===== src/rtl/axil_rd_master.sv =====
// axil_rd_master: single-outstanding AXI4-Lite read master.
// A local request (req_valid/req_addr) is turned into one AR/R transaction and
// the returned data/response is presented on rsp_* until the consumer takes it.
// Optional DATA-state watchdog: define AXIL_RD_TIMEOUT_EN to compile in an 8-bit
// wait counter that ends a silent read with SLVERR after TIMEOUT_CYCLES.
module axil_rd_master #(
  parameter int DATA_WIDTH     = 32,
  parameter int ADDR_WIDTH     = 6,
  parameter int TIMEOUT_CYCLES = 16
) (
  input  logic                  CLK,
  input  logic                  RST,
  input  logic                  req_valid,
  output logic                  req_ready,
  input  logic [ADDR_WIDTH-1:0] req_addr,
  output logic                  rsp_valid,
  input  logic                  rsp_ready,
  output logic [DATA_WIDTH-1:0] rsp_data,
  output logic [1:0]            rsp_resp,
  output logic                  ARVALID,
  output logic [ADDR_WIDTH-1:0] ARADDR,
  input  logic                  ARREADY,
  input  logic                  RVALID,
  input  logic [DATA_WIDTH-1:0] RDATA,
  input  logic [1:0]            RRESP,
  output logic                  RREADY
);

  typedef enum logic [1:0] {
    IDLE = 2'd0,
    ADDR = 2'd1,
    DATA = 2'd2,
    RESP = 2'd3
  } state_t;

  state_t state;

  // The wait counter is 8 bits wide, so the limit must fit and leave room for
  // at least one real DATA cycle before expiry.
  if (TIMEOUT_CYCLES < 2 || TIMEOUT_CYCLES > 255) begin : g_bad_timeout
    $error("axil_rd_master: TIMEOUT_CYCLES must be in 2..255");
  end

`ifdef AXIL_RD_TIMEOUT_EN
  localparam logic [7:0] TIMEOUT_LIMIT = 8'(TIMEOUT_CYCLES);
  localparam logic [1:0] RESP_SLVERR   = 2'b10;

  logic [7:0] timeout_count;
  logic [7:0] timeout_next;

  assign timeout_next = timeout_count + 8'd1;
`endif

  // Transaction FSM; every handshake output is a register that flips together
  // with the state, so exactly one of req_ready/ARVALID/RREADY/rsp_valid is high.
  always_ff @(posedge CLK or posedge RST) begin
    if (RST) begin
      state     <= IDLE;
      req_ready <= 1'b1;
      ARVALID   <= 1'b0;
      RREADY    <= 1'b0;
      rsp_valid <= 1'b0;
      ARADDR    <= '0;
      rsp_data  <= '0;
      rsp_resp  <= 2'b00;
`ifdef AXIL_RD_TIMEOUT_EN
      timeout_count <= 8'd0;
`endif
    end else begin
      unique case (state)
        IDLE: begin
          if (req_valid) begin
            ARADDR    <= req_addr;
            req_ready <= 1'b0;
            ARVALID   <= 1'b1;
            state     <= ADDR;
          end
        end
        ADDR: begin
          if (ARREADY) begin
            ARVALID <= 1'b0;
            RREADY  <= 1'b1;
            state   <= DATA;
`ifdef AXIL_RD_TIMEOUT_EN
            timeout_count <= 8'd0;
`endif
          end
        end
        DATA: begin
          if (RVALID) begin
            rsp_data  <= RDATA;
            rsp_resp  <= RRESP;
            RREADY    <= 1'b0;
            rsp_valid <= 1'b1;
            state     <= RESP;
          end
`ifdef AXIL_RD_TIMEOUT_EN
          else if (timeout_next == TIMEOUT_LIMIT) begin
            timeout_count <= timeout_next;
            rsp_data      <= '0;
            rsp_resp      <= RESP_SLVERR;
            RREADY        <= 1'b0;
            rsp_valid     <= 1'b1;
            state         <= RESP;
          end else begin
            timeout_count <= timeout_next;
          end
`endif
        end
        RESP: begin
          if (rsp_ready) begin
            rsp_valid <= 1'b0;
            req_ready <= 1'b1;
            state     <= IDLE;
          end
        end
        default: begin
          req_ready <= 1'b1;
          ARVALID   <= 1'b0;
          RREADY    <= 1'b0;
          rsp_valid <= 1'b0;
          state     <= IDLE;
        end
      endcase
    end
  end

endmodule


===== config.mk =====
export PLATFORM = ihp-sg13g2
export DESIGN_NAME = axil_rd_master
export DESIGN_NICKNAME = d
export VERILOG_FILES = /design/src/rtl/axil_rd_master.sv
export SDC_FILE = /design/constraint.sdc
export NUM_CORES = 1
export LEC_CHECK = 0
export BUFFER_PORTS_ARGS = -buffer_cell sg13g2_buf_2
export CELL_PAD_IN_SITES_DETAIL_PLACEMENT = 2
export CELL_PAD_IN_SITES_GLOBAL_PLACEMENT = 2
export CORE_ASPECT_RATIO = 0.8
export CORE_UTILIZATION = 33
export DETAILED_ROUTE_END_ITERATION = 12
export GPL_TIMING_DRIVEN = 0
export PLACE_DENSITY = 0.92
export SYNTH_ARGS = -nofsm -noshare
export SYNTH_HDL_FRONTEND = slang
export SYNTH_SLANG_ARGS = --single-unit

===== constraint.sdc =====
create_clock -name CLK -period 1.4 [get_ports CLK]
set_input_delay 0.07 -clock CLK [delete_from_list [all_inputs] [get_ports CLK]]
set_output_delay 0.07 -clock CLK [all_outputs]
set_load 0.02 [all_outputs]

==> results by stage, run 1 <==
Placement:
- The placed cell area is 4273 um^2.
- The last weighted congestion value of the routability-driven placer is 0.5532.
- The worst setup slack before clock tree synthesis is 0.2234 ns.
- The number of input and output port buffers inserted is 89.
- Summed over all nets, the half-perimeter wirelength after detailed placement is 6496 um.

Clocking:
- Buffers inserted during clock tree synthesis total 9.
- TritonCTS built the clock tree.
- The insertion delay of the later-clocked pin in the worst-skew pair is 0.23 ns.
- The number of setup buffers added after CTS is 0.
- The clock-pin slew of the registers on the worst-case setup and hold paths is 0.04 ns.
- In this run, post-CTS hold repair placed 0 buffers.
- CTS placed an instance of buf_4 at the clock tree root.
- The H-tree depth is 3.
- For this design, the sink count on the clock tree is 46.
- The clock passes through at most 2 buffers.
- The post-cts repair resize count is 0.

Drt:
- Using the TritonRoute via totals, the vias-per-cell ratio works out to 5.390.
- The detailed-routing iteration count for the pre-antenna-repair pass is 3.
- For this run, design rule violations remaining after detail routing come to 0.
- Across all layers, the routed design uses 1229 vias.
- The Metal3 layer wire length in the routed design is 3931 um.
- The routed length on Metal4 is 1 um.
- The final layout contains routed wiring with a total length of 7862 um.
- The number of nets with antenna violations after routing is 0.
- The detailed router finished its first iteration with 25 violations.
- The routed wirelength normalized by instance count is 34.48 um.
- The routed length on Metal2 is 3929 um.

Die:
- For this design the top-level I/O count stands at 90.
- The number of tapcells is 0.
- The floorplan step defined a core boundary enclosing 9807 um^2.
- The die extent in x is 148.2 um.
- Measured along the y axis, the die boundary spans 125.6 um.
- The starting utilization of the core area is 0.3452.
- The initialized floorplan defines 23 standard-cell rows.
- The die covers 18620 um^2.

Yosys:
- Of the synthesized area, sequential elements account for 0.6656.
- The netlist area before placement is 3386 um^2.
- Synthesis inferred 46 register bits.
- Sorting the synthesized cells by area gives the leading types as dfrbpq_1, mux2_1, buf_16, a21oi_1, mux2_2.
- The number of nets in the synthesized netlist is 163.
- The count of mapped cells out of synthesis is 117.
- The average instance area after synthesis is 28.94 um^2.
- Summed over all instances, the cell type with the most area after synthesis is dfrbpq_1.
- The share of synthesized area in the top cell type comes to 0.6656.
- For this run, the number of Yosys warnings is 1.
- The distinct cell type count of the synthesized netlist is 15.

Timing:
- Setup violations remaining at the end of the flow were counted as 0.
- The fmax is 0.8434 GHz.
- The max-slew violation count is 0.
- The max-fanout violation count is 0.
- The count of final hold-check violations is 0.
- Dividing the final minimum period by the clock period gives 0.8469.
- Across all hold checks on the routed design, the worst slack comes to 0.02821 ns.
- The post-layout worst setup margin is 0.2143 ns.
- The worst pin sits at a relative slew slack of 0.8988.
- The clock skew after layout is 0.002179 ns.
- At the pin with the least slew margin, the transition time is 0.2539 ns.
- Setup repair after global routing left no endpoint under its margin.
- After layout, the minimum clock period comes to 1.186 ns.

Hold path:
- The worst hold path belongs to the class input port to flip-flop.

Pwr:
- The leakage power summed over all cells is 364.8 nW.
- IR analysis of the VDD net gives a maximum drop of 8.088 mV.
- Dividing total power by cell area gives a power density of 1161 nW/um^2.
- The design draws 5.123 mW.

Setup path:
- The signal arrival time at the worst endpoint is 1.30 ns.
- In this design, the stage delay of the slowest critical-path cell is 0.26 ns.
- The buffers plus inverters on the worst setup path is 3.
- The critical path is of the flip-flop to flip-flop type.
- The worst setup path is launched from a flip-flop.
- The critical path goes through nand2_2 > nor2_2 > buf_8 > buf_16 > buf_1 > mux2_1.
- For the worst setup path, the data required time is 1.51 ns.
- On the critical path, the stage with the largest delay is an instance of dfrbpq_1.
- The dominant delay contributor by cell family on the critical path is buffers and inverters.
- The maximum fanout along the worst path is 8.
- The endpoint class of the critical path is a flip-flop.

Run status:
- The flow ran to the end, and the final reports show no timing, DRC or antenna violations.

GRT:
- The initial antenna violation count is 0.
- Entering global routing, the biggest net connects 9 pins.
- Across every metal layer, demand over resource in global routing totals 0.05810.
- The first global-routing pass estimated 11500 um of wire.
- Summed over all layers, the global routing overflow is 0.
- The via count of the first global-routing pass was 1488.

Cells and area:
- After routing the design area is 4414 um^2.
- The share of cells above drive strength 1 is 0.4825.
- From synthesis to final layout, the design area changed by 30.39%.
- In the final design database the tool counted 274 nets.
- The diode insertion count for antenna repair is 0.

Run:
- The max-cap check violation count is 0.
-- flip-flops by register name, summed over array words and instances (netlist names) --
register	flops
RREADY	1
state	2
req_ready	1
rsp_resp	2
ARADDR	6
rsp_valid	1
rsp_data	32
ARVALID	1
-- logic make-up (layout without fill, tap and decap cells) --
group / Yosys count / after routing / synth area share
AOI/OAI and AO/OA: 12 / 12 / 0.03215
buffers and inverters: 11 / 122 / 0.06377
DFF: 46 / 46 / 0.6656
muxes: 40 / 40 / 0.2165
and+or+nand+nor: 8 / 8 / 0.02197
-- cell usage after synthesis --
library cell and instances:
a21oi_1 10, nor2b_2 1, inv_1 6, buf_16 3, o21ai_1 2, mux2_2 4, mux2_1 36, nand2_1 1
nand2_2 1, buf_8 2, nor2_2 1, nor2_1 2, and2_1 1, dfrbpq_1 46, nand2b_1 1
-- layer usage --
layer / part of all wire / up-vias / global-route usage
Metal5: 0 / - / 0
Metal2: 0.50 / 562 / 0.1319
Metal4: 0.00013 / 0 / 0
Metal1: - / 665 / -
Metal3: 0.50 / 2 / 0.1033
-- where the power goes --
| part | switching, mW | total [mW] | internal (mW) |
|---|---|---|---|
| clock | 0.283 | 0.524 | 0.240 |
| sequential | 0.229 | 2.89 | 2.67 |
| combinational | 0.820 | 1.70 | 0.884 |
-- area by class of cell --
| cell class | instances | area (um^2) |
|---|---|---|
| Clock buffer | 9 | 130.6 |
| Inverter | 6 | 32.66 |
| Clock inverter | 2 | 10.89 |
| Buffer | 5 | 183.3 |
| Timing Repair Buffer | 100 | 887.2 |
| Multi-Input combinational cell | 60 | 916.3 |
| Fill cell | 608 | 5392 |
| Sequential cell | 46 | 2253 |
-- worst paths after layout --
kind	slack (ns)	depth (start not counted)	endpoint	startpoint
setup / recovery	0.21	6	rsp_data[25]	state[1]
hold / removal	0.03	2	rsp_data[17]	RDATA[17]
setup reg to reg	0.21	6	rsp_data[25]	state[1]
hold reg to reg	0.32	2	rsp_valid	rsp_valid
max in group asynchronous	0.68	5	rsp_data[0]	RST
min in group asynchronous	0.22	3	rsp_resp[1]	RST
-- layout by cell type, fill, tap and decap left out, drive strengths merged --
master and n:
buf 114, mux2 40, a21oi 10, o21ai 2, nor2b 1, inv 8
and2 1, nand2b 1, nand2 2, dfrbpq 46, nor2 3
-- metrics by stage --
stage / setup TNS [ns] / utilization / std cells
floorplan: 0 / - / 117
global placement: -2.844 / 0.4276 / 206
detailed placement: 0 / 0.4357 / 217
CTS: 0 / 0.4501 / 228
global route: 0 / 0.4501 / 228
finish: 0 / 0.4501 / 228
No activity file was read; power rests on OpenSTA's default activity.
==> run 2, diff against run 1 <==
ABC_AREA = 1   (was unset)
clock period = 1.1 ns   (was 1.4 ns; I/O delays follow)
==> run 2 against run 1 <==
Against the previous run:
- maximum frequency grew 15%
- die area is 0.68% higher
- synthesized cell count grew 6.8%
- largest power group unchanged
==> results by stage, run 2 <==
Cells and area:
- The utilization of the core after routing is 0.5127 (+0.06257).
- Relative to the synthesized area, the layout overhead comes to 47.80%.
- The number of filler instances in the final layout is 570 (-6.3%).
- The post-layout net count is 317 (+16%).
- The flip-flop count of the largest register after layout is 32 (unchanged).
- The largest registers in the layout are rsp_data (32), ARADDR (6).
- The library cell used most frequently in the layout, excluding fill and tap cells, is buf_2.
- The share of cells above drive strength 1 is 0.4280 (-0.05441).
- The register name with the most flops is rsp_data.
- The final standard cell count with taps included and fillers excluded is 271 (+19%).
- In the layout the commonest cells are buf_2, dfrbpq_1, mux2_1, dlygate4sd3_1, buf_4.
- The post-route standard cell area excluding fillers is 5049 um^2 (+14%).
- The diode insertion count for antenna repair is 0 (unchanged).

Yosys:
- The count of warnings emitted by yosys is 1 (unchanged).
- The netlist area before placement is 3417 um^2 (+0.91%).
- In the synthesized netlist, the cells that appear most often are dfrbpq_1, mux2_1, nand2_1, inv_1, mux2_2.
- The register bit total from synthesis came to 46 (unchanged).
- The sequential area share after synthesis is 0.6596 (-0.006009).
- The average instance area after synthesis is 27.33 um^2 (-5.5%).
- The distinct cell type count of the synthesized netlist was 16 (+1).
- After synthesis, the cell types taking the most area are dfrbpq_1, mux2_1, buf_16, mux2_2, nand2_1.
- The largest total area in the synthesized netlist belongs to dfrbpq_1.
- The most frequent cell after synthesis is dfrbpq_1.
- The most used flip-flop cell after synthesis is dfrbpq_1.
- The number of nets in the synthesized netlist is 171 (+4.9%).
- The count of mapped cells out of synthesis came to 125 (+6.8%).
- The area share of the largest cell type after synthesis was 0.6596 (-0.006009).

Setup path:
- The type of element launching the critical path is a flip-flop.
- The signal on the critical path passes through inv_4 > nand3_1 > buf_8 > buf_8 > buf_16 > buf_4 > mux2_1.
- The count of cells along the worst register-to-register path is 7 (+1).
- The worst setup path is captured at a flip-flop.
- The slowest stage of the critical path belongs to the cell dfrbpq_2.
- The largest stage delay on the critical path is 0.23 ns (-0.03 ns).
- The required arrival time at the worst endpoint came to 1.21 ns (-0.30 ns).
- Tracing the worst setup path back leads to its startpoint at state[0].
- The worst flop-to-flop path startpoint is state[0].
- The signal arrival time at the worst endpoint was 1.14 ns (-0.16 ns).
- The startpoint-to-endpoint class of the critical path is flip-flop to flip-flop.
- The most frequent cell on the critical path is buf_8.
- The maximum fanout along the worst path is 8 (unchanged).

Pwr:
- The cell area power density is 1348 nW/um^2 (+16%).
- The leakage power summed over all cells is 341.4 nW (-6.4%).
- The sum of internal, switching and leakage power is 6.808 mW (+33%).
- The worst voltage drop across the vdd grid was 12.01 mV (+48%).

Placement:
- The number of placed cells counting well taps is 226 (+4.1%).
- The worst setup slack before clock tree synthesis is -0.4110 ns (-0.6343 ns).
- The detailed placement HPWL is 6611 um (+1.8%).
- The last weighted congestion value of the routability-driven placer came to 0.5707 (+3.2%).
- The placed cell area is 4311 um^2 (+0.89%).
- The number of input and output port buffers inserted is 89 (unchanged).

Clocking:
- The master cell of the clock root buffer is buf_4.
- The number of sinks handled by clock tree synthesis is 46 (unchanged).
- The insertion delay of the later-clocked pin in the worst-skew pair was 0.24 ns (about the same).
- The number of setup buffers added after CTS is 0 (unchanged).
- The H-tree depth is 3 (unchanged).
- The clock-pin slew of the registers on the worst-case setup and hold paths is 0.05 ns (about the same).
- The number of buffers added by the clock tree synthesis step was 9 (unchanged).
- The clock tree from TritonCTS is built.
- The number of buffers on the longest clock path is 2 (unchanged).

Drt:
- The detailed-routing iteration count for the pre-antenna-repair pass is 4 (+1).
- The vias after detailed routing is 1398 (+14%).
- The post-detailed-route DRC marker count came to 0 (unchanged).
- The number of nets with antenna violations after routing is 0 (unchanged).
- The routed wirelength normalized by instance count came to 32.31 um (-6.3%).
- The total routed wirelength came to 8756 um (+11%).
- The vias per cell is 5.159 (-4.3%).
- The iteration-0 DRC count of the detailed router is 61 (+140%).

GRT:
- The aggregate global-route resource usage is 0.06126 (+0.003154).
- The global-route congestion overflow total is 0 (unchanged).
- The via count of the first global-routing pass is 1523 (+2.4%).
- The initial antenna violation count is 0 (unchanged).
- The largest net degree at the start of global routing came to 9 (unchanged).
- The wire length of the first global-routing pass is 11840 um (+3.0%).

Run status:
- The flow ran to the end, and the final reports show no timing, DRC or antenna violations.

Hold path:
- The number of instances on the worst hold path is 2 (unchanged).
- The type of the tightest min-delay check is input port to flip-flop.
- The worst hold path begins at RDATA[30].

Timing:
- Setup repair after global routing left no endpoint under its margin.
- The hold slack came to 0.02566 ns (-0.002550 ns).
- The max-slew violation count is 0 (unchanged).
- The final-report setup violation count was 0 (unchanged).
- The fraction of the cycle the final worst path needs is 0.9373 (+0.09035).
- The count of final hold-check violations is 0 (unchanged).
- The minimum period implied by the final worst setup slack is 1.031 ns (-0.1547 ns).
- The clock skew after layout came to 0.008108 ns (+0.005929 ns).
- The transition at the pin with the smallest max-transition slack is 0.2411 ns (-0.01279 ns).
- The fmax was 0.9699 GHz (+15%).
- The relative slew slack was 0.9039 (+0.005100).
- The final total negative setup slack is 0 ns (unchanged).
- The max-fanout violation count was 0 (unchanged).
- The post-layout worst setup margin came to 0.06899 ns (-0.1453 ns).

Run:
- The max-cap check violation count is 0 (unchanged).

Die:
- The count of pins on the block boundary is 90 (unchanged).
- The number of standard-cell rows in the floorplan is 23 (unchanged).
- The number of tapcells is 0 (unchanged).
- The die outline area was 18750 um^2 (+0.68%).
- The die extent in x is 148.8 um (+0.35%).
- The standard cell core area is 9849 um^2 (+0.43%).
- The starting utilization of the core area was 0.3469 (+0.001669).
- The height of the die came to 126.0 um (+0.33%).
## run 2: cell types whose count changed in the layout (fill, tap and decap cells not counted), moves of 3 or more
cell / change
a21oi_1: -9
dlygate4sd3_1: +34
nand2_1: +10
buf_1: -3
buf_4: +3
## run 2: repair_timing
item,CTS,global route
cloned,0,0
resized for setup,10,1
setup endpoints to repair,35,7
hold buffers,5,29
hold endpoints to repair,5,29
## run 2: report_power, final
group          switching, mW  total, mW  internal, mW
Clock                  0.365      0.672         0.306
Sequential             0.307       3.73          3.42
Combinational           1.13       2.41          1.28
## run 2: cells by family after synthesis
group                  Yosys count  synth area share
buffers and inverters           13           0.06267
AOI/OAI and AO/OA                4           0.01062
DFF                             46            0.6596
muxes                           40            0.2156
and+or+nand+nor                 22           0.05151
## run 2: worst paths after layout
| kind | slack [ns] | end |
|---|---|---|
| worst max register to register | 0.07 | rsp_resp[0] |
| min in group asynchronous | 0.18 | rsp_data[7] |
| worst min register to register | 0.30 | ARVALID |
| worst max-delay path | 0.07 | rsp_resp[0] |
| max in group asynchronous | 0.37 | ARADDR[1] |
| worst min-delay path | 0.03 | rsp_data[30] |
## run 2: area by class of cell
cell class	instances	area, um^2	area share
Inverter	9	54.43	0.01078
Timing Repair Buffer	135	1488	0.2946
Clock inverter	2	10.89	0.002156
Buffer	4	159.7	0.03162
Multi-Input combinational cell	66	948.9	0.1879
Clock buffer	9	130.6	0.02587
Sequential cell	46	2257	0.4470
## run 2: layer usage
layer,GRT usage,wire [um],vias up,part of all wire
Metal1,-,-,753,-
Metal2,0.1509,5068,639,0.58
Metal3,0.09968,3681,6,0.42
Metal4,0,7,0,0.00080
Metal5,0,0,-,0
## run 2: critical path: cells and delay by family (launching register included)
family	cells	cell delay, ns
buf+inv	5	0.42
flops	1	0.23
mux	1	0.15
simple gates	1	0.10
==> run 3, diff against run 2 <==
CELL_PAD_IN_SITES_DETAIL_PLACEMENT = 0   (was 2)
CELL_PAD_IN_SITES_GLOBAL_PLACEMENT = 1   (was 2)
CORE_UTILIZATION = 39   (was 33)
==> run 3 against run 2 <==
Against the previous run:
- sequential share of layout area rose by 1.7 points
- clock-buffer cell count did not move
- power decreased by 1.8%
- non-clock buffer count fell by 12
- final cell count fell by 4.4%
- sequential power is essentially flat
- flip-flop and latch count did not move
- register-to-register slack improved by 0.04 ns
- cell area is 3.7% lower
- die area fell by 12%
- clock power decreased by 3.3%
==> results by stage, run 3 (same netlist as run 2, synthesis figures left out) <==
Cells and area:
- The diode insertion count for antenna repair came to 0 (unchanged).
- The post-route standard cell area excluding fillers was 4863 um^2 (-3.7%).
- The flip-flop count of the largest register after layout is 32 (unchanged).
- The library cell used most frequently in the layout, excluding fill and tap cells, is buf_2.
- In the final layout, the registers with the most flip-flops are rsp_data (32), ARADDR (6).
- From synthesis to final layout, the design area changed by 42.33%.
- The share of cells above drive strength 1 is 0.4479 (+0.01983).
- Leaving out fill and tap cells, the most frequent cells in the layout are buf_2, dfrbpq_1, mux2_1.
- The post-layout net count is 305 (-3.8%).
- The register name with the most flops is rsp_data.

Setup path:
- The endpoint class of the critical path is a flip-flop.
- The maximum fanout along the worst path is 8 (unchanged).
- The critical path is of the flip-flop to flip-flop type.
- The signal arrival time at the worst endpoint is 1.10 ns (-0.04 ns).
- The type of element launching the critical path is a flip-flop.
- The required arrival time at the worst endpoint is 1.21 ns (about the same).

Clocking:
- The clock-pin slew of the registers on the worst-case setup and hold paths is 0.04 ns (about the same).
- The number of buffers added by the clock tree synthesis step came to 9 (unchanged).
- The number of buffers on the longest clock path is 2 (unchanged).
- The number of sinks handled by clock tree synthesis is 46 (unchanged).
- The insertion delay of the later-clocked pin in the worst-skew pair is 0.23 ns (about the same).
- The H-tree depth came to 3 (unchanged).
- The number of setup buffers added after CTS is 0 (unchanged).
- The clock tree from TritonCTS is built.
- Clock tree synthesis selected as its root buffer the cell buf_4.

GRT:
- The aggregate global-route resource usage is 0.05806 (-0.003195).
- The largest net degree at the start of global routing is 9 (unchanged).
- The via count of the first global-routing pass is 1478 (-3.0%).
- The global-route congestion overflow total came to 0 (unchanged).
- The initial antenna violation count is 0 (unchanged).
- The wire length of the first global-routing pass is 10120 um (-15%).

Hold path:
- The type of the tightest min-delay check is input port to flip-flop.

Timing:
- The final-report setup violation count is 0 (unchanged).
- The final total negative setup slack is 0 ns (unchanged).
- The max-slew violation count is 0 (unchanged).
- The transition at the pin with the smallest max-transition slack is 0.2229 ns (-0.01822 ns).
- Setup repair after global routing left no endpoint under its margin.
- The relative slew slack was 0.9111 (+0.007268).
- The clock skew after layout came to 0.003313 ns (-0.004795 ns).
- The fraction of the cycle the final worst path needs is 0.9045 (-0.03283).
- The fmax was 1.005 GHz (+3.6%).
- The count of final hold-check violations is 0 (unchanged).
- The hold slack is 0.02010 ns (-0.005567 ns).
- The minimum period implied by the final worst setup slack is 0.9949 ns (-0.03612 ns).
- The max-fanout violation count is 0 (unchanged).

Drt:
- The vias per cell came to 5.131 (-0.53%).
- The iteration-0 DRC count of the detailed router is 46 (-25%).
- The total routed wirelength is 7204 um (-18%).
- The post-detailed-route DRC marker count is 0 (unchanged).
- The routed wirelength normalized by instance count was 27.81 um (-14%).
- The number of nets with antenna violations after routing came to 0 (unchanged).
- The vias after detailed routing came to 1329 (-4.9%).
- The detailed-routing iteration count for the pre-antenna-repair pass is 4 (unchanged).

Die:
- The count of pins on the block boundary came to 90 (unchanged).
- The number of tapcells is 0 (unchanged).
- The number of standard-cell rows in the floorplan is 21 (-8.7%).
- The die outline area was 16580 um^2 (-12%).
- The die extent in x is 139.6 um (-6.1%).
- The starting utilization of the core area is 0.4132 (+0.06631).
- The height of the die was 118.7 um (-5.8%).
- The standard cell core area was 8268 um^2 (-16%).

Pwr:
- The worst voltage drop across the vdd grid is 10.83 mV (-9.8%).
- The leakage power summed over all cells came to 256.9 nW (-25%).
- The sum of internal, switching and leakage power is 6.682 mW (-1.8%).
- The cell area power density came to 1374 nW/um^2 (+1.9%).

Placement:
- The last weighted congestion value of the routability-driven placer is 0.5702 (about the same).
- The number of input and output port buffers inserted is 89 (unchanged).
- The detailed placement HPWL is 5444 um (-18%).
- The placed cell area was 4304 um^2 (-0.17%).

Run:
- The max-cap check violation count is 0 (unchanged).

Run status:
- The run finished with clean final reports.
[run 3: changes by cell type in the layout (fill, tap and decap cells not counted)]
cell	previous run	this run
buf_1	8	7
dlygate4sd3_1	34	23
[run 3: worst max-delay path: stages (launching register included)]
cell      delay (ns)
dfrbpq_2        0.22
inv_4           0.03
nand3_1         0.09
buf_8           0.11
buf_8           0.10
buf_16          0.08
buf_4           0.10
mux2_1          0.14
[run 3: what timing repair did]
action,in CTS,in global routing
hold endpoints to repair,0,23
endpoints found under the setup margin,34,24
gates resized for setup,7,4
hold buffers,0,23
[run 3: layer usage]
metal   track usage  share of wire  vias up  wire, um
Metal2       0.1375           0.53      596      3823
Metal4            0         0.0062        0        45
Metal3      0.09928           0.46        8      3335
Metal5            0              0        -         0
Metal1            -              -      725         -
[run 3: through the flow]
| step | cells | utilization | worst slack [ns] |
|---|---|---|---|
| after floorplan | 125 | - | 0.03381 |
| after global placement | 214 | 0.5109 | -0.3332 |
| after detailed placement | 225 | 0.5205 | -0.3631 |
| after CTS | 236 | 0.5396 | 0.003089 |
| after global routing | 259 | 0.5881 | 0.03085 |
| final | 259 | 0.5881 | 0.1051 |
[run 3: final timing paths]
| check | slack [ns] | depth (start not counted) | startpoint | endpoint |
|---|---|---|---|---|
| max in group asynchronous | 0.23 | 5 | RST | rsp_data[31] |
| max | 0.11 | 7 | state[0] | rsp_resp[0] |
| min | 0.02 | 2 | RDATA[18] | rsp_data[18] |
| max reg2reg | 0.11 | 7 | state[0] | rsp_resp[0] |
| min reg2reg | 0.30 | 2 | ARVALID | ARVALID |
| min in group asynchronous | 0.07 | 2 | RST | rsp_resp[0] |
[run 3: cell type report]
type	instances	area (um^2)
repair buffers	123	1301
clock buffers	9	130.6
inverters	9	54.43
fillers	412	3406
clock inverters	2	10.89
flip-flops and latches	46	2257
multi-input cells	66	948.9
plain buffers	4	159.7
[run 3: power breakdown]
group	internal, mW	switching [mW]
sequential	3.42	0.288
combinational	1.26	1.07
clock	0.306	0.344
total	4.98	1.70
